===== src/rtl/fetch_pkg.sv =====
// Fetch sequencer shared types, widths and redirect target math.
// Imported by fetch_buf and fetch_sequencer.
package fetch_pkg;

  localparam int ADDR_W = 16;

  typedef enum logic [1:0] {
    IDLE     = 2'd0,
    RUN      = 2'd1,
    WAIT_RSP = 2'd2,
    DRAIN    = 2'd3
  } fetch_state_t;

  // Jump wins over branch; both are relative to the resolving PC + 2.
  function automatic logic [ADDR_W-1:0] fetch_target(
    input logic              jmp,
    input logic [ADDR_W-1:0] redir_pc,
    input logic [ADDR_W-1:0] br_off,
    input logic [ADDR_W-1:0] jmp_instr
  );
    logic [ADDR_W-1:0] seq;
    seq = redir_pc + ADDR_W'(2);
    if (jmp)
      return {seq[15:12], jmp_instr[10:0], 1'b0};
    return seq + br_off;
  endfunction

endpackage


===== src/rtl/fetch_buf.sv =====
// Instruction buffer: small synchronous FIFO with flush.
// Push while full succeeds only when a pop happens in the same cycle.
module fetch_buf
  import fetch_pkg::*;
#(
  parameter int DEPTH = 2,
  parameter int W     = 32
) (
  input  logic         clock,
  input  logic         reset,
  input  logic         flush,
  input  logic         push,
  input  logic [W-1:0] wdata,
  input  logic         pop,
  output logic [W-1:0] rdata,
  output logic         empty,
  output logic         full
);

  localparam int PW = (DEPTH > 1) ? $clog2(DEPTH) : 1;
  localparam int CW = $clog2(DEPTH + 1);

  logic [W-1:0]  mem [DEPTH];
  logic [PW-1:0] rd_ptr;
  logic [PW-1:0] wr_ptr;
  logic [CW-1:0] count;
  logic          do_push;
  logic          do_pop;

  assign empty   = (count == '0);
  assign full    = (count == CW'(DEPTH));
  assign do_pop  = pop && !empty;
  assign do_push = push && (!full || do_pop);
  assign rdata   = mem[rd_ptr];

  function automatic logic [PW-1:0] nxt(
    input logic [PW-1:0] p
  );
    return (p == PW'(DEPTH - 1)) ? '0 : p + 1'b1;
  endfunction

  // Pointer and occupancy tracking; flush empties in one cycle.
  always_ff @(posedge clock) begin
    if (reset || flush) begin
      rd_ptr <= '0;
      wr_ptr <= '0;
      count  <= '0;
    end else begin
      if (do_push) wr_ptr <= nxt(wr_ptr);
      if (do_pop)  rd_ptr <= nxt(rd_ptr);
      if (do_push && !do_pop)
        count <= count + 1'b1;
      else if (do_pop && !do_push)
        count <= count - 1'b1;
    end
  end

  // Storage write; contents are don't-care until pushed.
  always_ff @(posedge clock) begin
    if (do_push) mem[wr_ptr] <= wdata;
  end

endmodule


===== src/rtl/fetch_sequencer.sv =====
// Instruction fetch sequencer: one outstanding imem request, buffered.
// Optional perf counters under FETCH_PERF_CNT_EN.
module fetch_sequencer
  import fetch_pkg::*;
#(
  parameter logic [ADDR_W-1:0] RESET_PC  = 16'h0000,
  parameter int                BUF_DEPTH = 2
) (
  input  logic              clock,
  input  logic              reset,
  output logic              imem_req_valid,
  input  logic              imem_req_ready,
  output logic [ADDR_W-1:0] imem_req_addr,
  input  logic              imem_rsp_valid,
  input  logic [ADDR_W-1:0] imem_rsp_data,
  output logic              instr_valid,
  input  logic              instr_ready,
  output logic [ADDR_W-1:0] instr_data,
  output logic [ADDR_W-1:0] instr_pc,
  input  logic              br_taken,
  input  logic [ADDR_W-1:0] br_off,
  input  logic              jmp,
  input  logic [ADDR_W-1:0] jmp_instr,
  input  logic [ADDR_W-1:0] redir_pc
`ifdef FETCH_PERF_CNT_EN
  ,
  output logic [15:0]       stall_cnt,
  output logic [15:0]       redir_cnt
`endif
);

  fetch_state_t      state, state_d;
  logic [ADDR_W-1:0] fetch_pc, fetch_pc_d;
  logic [ADDR_W-1:0] lat_pc, lat_pc_d;
  logic [ADDR_W-1:0] target;
  logic              redir;
  logic              req_fire;
  logic              buf_push;
  logic              buf_pop;
  logic              buf_empty;
  logic              buf_full;
  logic [2*ADDR_W-1:0] buf_head;

  assign redir    = br_taken | jmp;
  assign target   = fetch_target(jmp, redir_pc, br_off, jmp_instr);
  assign req_fire = imem_req_valid & imem_req_ready;

  assign imem_req_valid = (state == RUN) && !buf_full;
  assign imem_req_addr  = imem_req_valid ? fetch_pc : '0;

  assign instr_valid = !buf_empty;
  assign instr_data  = instr_valid ? buf_head[2*ADDR_W-1:ADDR_W] : '0;
  assign instr_pc    = instr_valid ? buf_head[ADDR_W-1:0] : '0;

  // A redirect squashes both the incoming response and any pop.
  assign buf_push = (state == WAIT_RSP) && imem_rsp_valid && !redir;
  assign buf_pop  = instr_valid && instr_ready && !redir;

  fetch_buf #(
    .DEPTH (BUF_DEPTH),
    .W     (2 * ADDR_W)
  ) u_buf (
    .clock (clock),
    .reset (reset),
    .flush (redir),
    .push  (buf_push),
    .wdata ({imem_rsp_data, lat_pc}),
    .pop   (buf_pop),
    .rdata (buf_head),
    .empty (buf_empty),
    .full  (buf_full)
  );

  // State, fetch PC and issued-address registers.
  always_ff @(posedge clock) begin
    if (reset) begin
      state    <= IDLE;
      fetch_pc <= RESET_PC;
      lat_pc   <= '0;
    end else begin
      state    <= state_d;
      fetch_pc <= fetch_pc_d;
      lat_pc   <= lat_pc_d;
    end
  end

  // Next-state and fetch PC selection.
  always_comb begin
    state_d    = state;
    fetch_pc_d = fetch_pc;
    lat_pc_d   = lat_pc;
    unique case (state)
      IDLE: begin
        state_d = RUN;
      end
      RUN: begin
        if (redir) begin
          fetch_pc_d = target;
          if (req_fire) state_d = DRAIN;
        end else if (req_fire) begin
          fetch_pc_d = fetch_pc + ADDR_W'(2);
          lat_pc_d   = fetch_pc;
          state_d    = WAIT_RSP;
        end
      end
      WAIT_RSP: begin
        if (redir) begin
          fetch_pc_d = target;
          state_d    = imem_rsp_valid ? RUN : DRAIN;
        end else if (imem_rsp_valid) begin
          state_d = RUN;
        end
      end
      DRAIN: begin
        if (redir) fetch_pc_d = target;
        if (imem_rsp_valid) state_d = RUN;
      end
      default: state_d = IDLE;
    endcase
  end

`ifdef FETCH_PERF_CNT_EN
  logic stall;

  assign stall = ((state == RUN) && buf_full) ||
                 (state == WAIT_RSP) || (state == DRAIN);

  // Saturating stall and redirect counters.
  always_ff @(posedge clock) begin
    if (reset) begin
      stall_cnt <= '0;
      redir_cnt <= '0;
    end else begin
      if (stall && (stall_cnt != 16'hFFFF))
        stall_cnt <= stall_cnt + 1'b1;
      if (redir && (state != IDLE) && (redir_cnt != 16'hFFFF))
        redir_cnt <= redir_cnt + 1'b1;
    end
  end
`endif

endmodule


===== config.mk =====
export PLATFORM = asap7
export DESIGN_NAME = fetch_sequencer
export DESIGN_NICKNAME = d
export VERILOG_FILES = /design/src/rtl/fetch_pkg.sv /design/src/rtl/fetch_buf.sv /design/src/rtl/fetch_sequencer.sv
export SDC_FILE = /design/constraint.sdc
export NUM_CORES = 1
export LEC_CHECK = 0
export BUFFER_PORTS_ARGS = -buffer_cell BUFx2_ASAP7_75t_R
export CAP_MARGIN = 20
export CORE_MARGIN = 3
export CORE_UTILIZATION = 30
export CORNER = WC
export DETAILED_ROUTE_END_ITERATION = 10
export PLACE_DENSITY_LB_ADDON = 0.15
export SETUP_SLACK_MARGIN = 20.0
export SLEW_MARGIN = 5
export SYNTH_ARGS = -nofsm -noshare
export SYNTH_HDL_FRONTEND = slang
export SYNTH_SLANG_ARGS = --single-unit

===== constraint.sdc =====
# times in ps, capacitances in fF
create_clock -name clock -period 660 [get_ports clock]
set_input_delay 66 -clock clock [delete_from_list [all_inputs] [get_ports clock]]
set_output_delay 66 -clock clock [all_outputs]
set_load 2 [all_outputs]

==> Implementation_results.wiki <==
{| class="wikitable"
! Metric !! Value
|-
| Avg Synthesized Cell Area || ~0.12 µm²
|-
| Largest voltage drop on the vdd net || 0.0008754 V
|-
| Maximum number of pins on one net before global-route repair || 35
|-
| Syn nets || 1,000
|-
| CTS clock-pin slew for the worst setup and hold paths || around 44 ps
|-
| Max-slew headroom at the worst pin || 28.35%
|-
| Detailed-route wire length per cell || around 2.3 µm
|-
| Cts bufs inserted || 9
|-
| Number of global-route vias before repair || 7,018
|-
| Launch point of the worst path || state[0]$_SDFFE_PP0P_
|-
| Weighted congestion reported at the end of routability-driven placement || between 0.5 and 0.6
|-
| Fin. max-slew vios || 0
|-
| Count of buffers inserted at the top-level ports || 115
|-
| Detailed Route Iter0 Violations || 187
|-
| Via density || around 6.8
|-
| Clock Tree Buf Depth || 2
|-
| Worst reg2reg path depth || 8
|-
| Cell taking the most area after synthesis || DFFHQNx1_ASAP7_75t_R
|-
| Count of inserted antenna diode cells || 0
|-
| Area overhead of the layout relative to synthesis || 9.629%
|-
| Endpoint of the lowest-slack register-to-register path || u_buf.mem[0][20]$_DFFE_PP_
|-
| Nature of the critical path startpoint || flop
|-
| Psw || 0.0001107 W
|-
| Post-layout net count || about 1.1k
|-
| Worst hold margin || 9.394 ps
|-
| Sink of the worst hold path || u_buf.count[1]$_SDFFE_PP0P_
|-
| Synth Warn # || 1
|-
| Critical path's top delay family || simple AND/OR/NAND/NOR gates
|-
| Largest stage delay, worst path || 124 ps
|-
| Reg-to-reg startpoint || state[0]$_SDFFE_PP0P_
|-
| Count of standard-cell rows || between 60 and 70
|-
| Vert. Die Dim || about 25 µm
|-
| Top-level I/O count || 121
|-
| Clock tree from TritonCTS || built
|-
| Count of clock tree sinks || around 100
|-
| RSZ-0062 raised after global routing || false
|-
| Fraction of the yosys area taken by sequential cells || 27.67%
|-
| Status || finished, final reports clean
|-
| Synthesis-stage register bit count || 103
|-
| Final wirelength || ~2600 µm
|-
| Gate power share || 27.7%
|-
| Cell types with the largest area share after synthesis || DFFHQNx1_ASAP7_75t_R 28%, OA211x2_ASAP7_75t_R 7.3%, NAND2x1_ASAP7_75t_R 7.2%
|-
| Proportion of layout cells with a drive suffix above 1 || 42.23%
|-
| Grt total ovfl || 0
|-
| Fraction of synthesized cell area taken by the top area cell type || 27.67%
|-
| Clock tree root buffer cell || BUFx4_ASAP7_75t_R
|-
| Starting Density || between 30% and 40%
|-
| Hold Vio Cnt, Final || 0
|-
| Maximum fanout along the worst path || 32
|-
| Syn Std Cell Area || roughly 110 µm²
|-
| Ys async rst share || 0%
|-
| Power density cells || 3199 nW/µm²
|-
| Drt pass-1 iters || 4
|-
| Htree depth || 3
|-
| Maximum capacitance violations || 0
|-
| Post-CTS Setup Bufs || 0
|-
| Hold path startpoint || instr_ready
|-
| Cell area reported after detailed placement || 115.9 µm²
|-
| ANT nets after route || 0
|-
| Time the worst path needs with I/O delays and setup || 599.2 ps
|-
| Standard cell with the maximum stage delay on the critical path || AND2x2_ASAP7_75t_R
|-
| Kind of end point of the critical path || flop
|-
| Type of the worst setup path || flop to flop
|-
| Final design instance area without fill || approximately 120 µm²
|-
| Static leakage || approximately 1400 nW
|-
| Setup Skew || 8.506 ps
|-
| Core area || 353.1 µm²
|-
| Final period utilization || 90.79%
|-
| Post-DP HPWL || 2068 µm
|-
| Via count || slightly below 8k
|-
| CTS resizes || 0
|-
| Number of hold-repair buffers added at the cts stage || 16
|-
| Post-detailed-route DRC marker count || 0
|-
| Gate count after technology mapping || 926
|-
| Fraction of power spent switching nets || 29.09%
|-
| Cells along the critical path || INVx1 > OR3x1 > AO21x1 > OR3x1 > INVx1 > AND2x2 > NOR2x1 > AO21x1
|-
| Hold Path Cell Cnt || 3
|-
| Most common library cell in the layout ignoring fill and taps || BUFx2_ASAP7_75t_R
|-
| Slew @ Worst Pin || 229.3 ps
|-
| Classification of the worst-slack hold path || input port to flop
|-
| Critical path data required time || 755 ps
|-
| Commonest cells after routing, fill and taps aside || 169 x BUFx2_ASAP7_75t_R, 102 x DFFHQNx1_ASAP7_75t_R, 88 x NAND2x1_ASAP7_75t_R
|-
| Maximum clock frequency || 1669 MHz
|-
| Final number of setup-violating endpoints || 0
|-
| Internal power || 0.0002685 W
|-
| Global-route wire length before repair || 3901 µm
|-
| Total GRT Usage || between 4 and 5%
|-
| Clock latency on the worst-skew pair || a little under 100 ps
|-
| Synth unique cells || 41
|-
| Worst path buffer plus inverter count || 2
|-
| Chip Width || approximately 25 µm
|-
| Internal reg-to-reg setup slack || 61 ps
|-
| Proportion of power drawn by the clock network || about a quarter
|-
| Synth Flop Type || DFFHQNx1_ASAP7_75t_R
|-
| Arr. time, crit path || 694 ps
|-
| Total die area || approximately 630 µm²
|-
| Register share of total power || 48.7%
|}
==> power groups by stage <==
stage          clock [W]  sequential [W]  combinational (W)
2_1_floorplan          0        0.000190          0.0000878
3_3_place_gp           0        0.000192           0.000105
3_5_place_dp           0        0.000192           0.000105
4_1_cts        0.0000918        0.000185           0.000107
5_1_grt        0.0000953        0.000187           0.000112
6_report       0.0000900        0.000185           0.000105
==> worst max-delay path by stage <==
stage          cells past startpoint                    endpoint  slack [ps]
6_report                           8  u_buf.mem[0][20]$_DFFE_PP_          61
5_1_grt                            8  u_buf.mem[0][17]$_DFFE_PP_          29
4_1_cts                            8  u_buf.mem[0][20]$_DFFE_PP_          61
3_5_place_dp                      16    fetch_pc[5]$_SDFFE_PP0P_         -16
3_3_place_gp                      16    fetch_pc[5]$_SDFFE_PP0P_         -15
2_1_floorplan                     14    fetch_pc[5]$_SDFFE_PP0P_         -14
==> flip-flops by register name (all words and copies together), names as in the netlist, named ones only <==
register / count
u_buf.mem: 64
fetch_pc: 16
lat_pc: 16
u_buf.count: 2
u_buf.rd_ptr: 1
u_buf.wr_ptr: 1
state: 2
==> metrics by stage <==
stage / worst slack (ps) / utilization (%) / std cells / TNS [ps] / total power [W]
2_1_floorplan: -14.23 / - / 926 / -14.23 / 0.0002781
3_3_place_gp: -15.24 / 32.83 / 1111 / -18.07 / 0.0002962
3_5_place_dp: -15.64 / 32.83 / 1111 / -20.24 / 0.0002966
4_1_cts: 61.16 / 33.70 / 1142 / 0 / 0.0003838
5_1_grt: 29.16 / 33.70 / 1142 / 0 / 0.0003941
6_report: 60.80 / 33.70 / 1142 / 0 / 0.0003807
==> per-layer routing <==
layer	GRT usage, %	vias to the layer above	routed length, µm
M1	-	3254	-
M2	10.97	4175	1090
M3	8.805	253	1115
M4	1.966	76	228
M5	2.190	0	158
M6	0	0	0
M7	0	-	0
==> synthesized netlist by cell type (2+ instances only) <==
cell and number:
AO211x2_ASAP7_75t_R 2, DFFHQNx1_ASAP7_75t_R 103, OA211x2_ASAP7_75t_R 68, BUFx2_ASAP7_75t_R 105
AOI211x1_ASAP7_75t_R 7, NOR3x1_ASAP7_75t_R 3, XOR2x2_ASAP7_75t_R 4, AOI21x1_ASAP7_75t_R 26
OA22x2_ASAP7_75t_R 3, AO221x1_ASAP7_75t_R 8, AO22x1_ASAP7_75t_R 5, AND3x1_ASAP7_75t_R 37
NOR2x1_ASAP7_75t_R 52, OAI21x1_ASAP7_75t_R 13, OA31x2_ASAP7_75t_R 2, AO32x1_ASAP7_75t_R 3
AOI221x1_ASAP7_75t_R 4, OR3x1_ASAP7_75t_R 31, OA21x2_ASAP7_75t_R 43, AND2x2_ASAP7_75t_R 49
OR2x2_ASAP7_75t_R 19, AO21x1_ASAP7_75t_R 69, AND4x1_ASAP7_75t_R 11, XNOR2x2_ASAP7_75t_R 30
NAND3x1_ASAP7_75t_R 9, BUFx4f_ASAP7_75t_R 5, AND5x1_ASAP7_75t_R 4, FAx1_ASAP7_75t_R 3
OR4x1_ASAP7_75t_R 17, BUFx6f_ASAP7_75t_R 5, NAND2x1_ASAP7_75t_R 89, OAI22x1_ASAP7_75t_R 2
AND3x2_ASAP7_75t_R 2, INVx1_ASAP7_75t_R 86
==> cell families (layout without fill, tap and decap cells) <==
logic type | after synthesis | after routing | synth area share, %
xor+xnor | 34 | 34 | 5.023
fa+ha+maj | 4 | 4 | 0.6849
flops | 103 | 103 | 27.67
simple gates | 326 | 326 | 27.99
buf+inv | 202 | 280 | 11.80
compound gates | 257 | 257 | 26.83
==> worst register-to-register path, delay by kind of cell, from the launching register on <==
kind	cells	stage delay, ps
DFF	1	112
and+or+nand+nor	4	330
AOI/OAI and AO/OA	2	81
buffers and inverters	2	74
==> layout make-up <==
type,count,area (µm²)
inverters,86,3.791
flip-flops and latches,103,30.06
fillers,1789,234.1
clock buffers,12,1.677
well taps,138,4.024
multi-input cells,621,65.77
repair buffers,179,13.43
clock inverters,3,0.2624
Note: power is estimated with default switching activity, not from simulation.
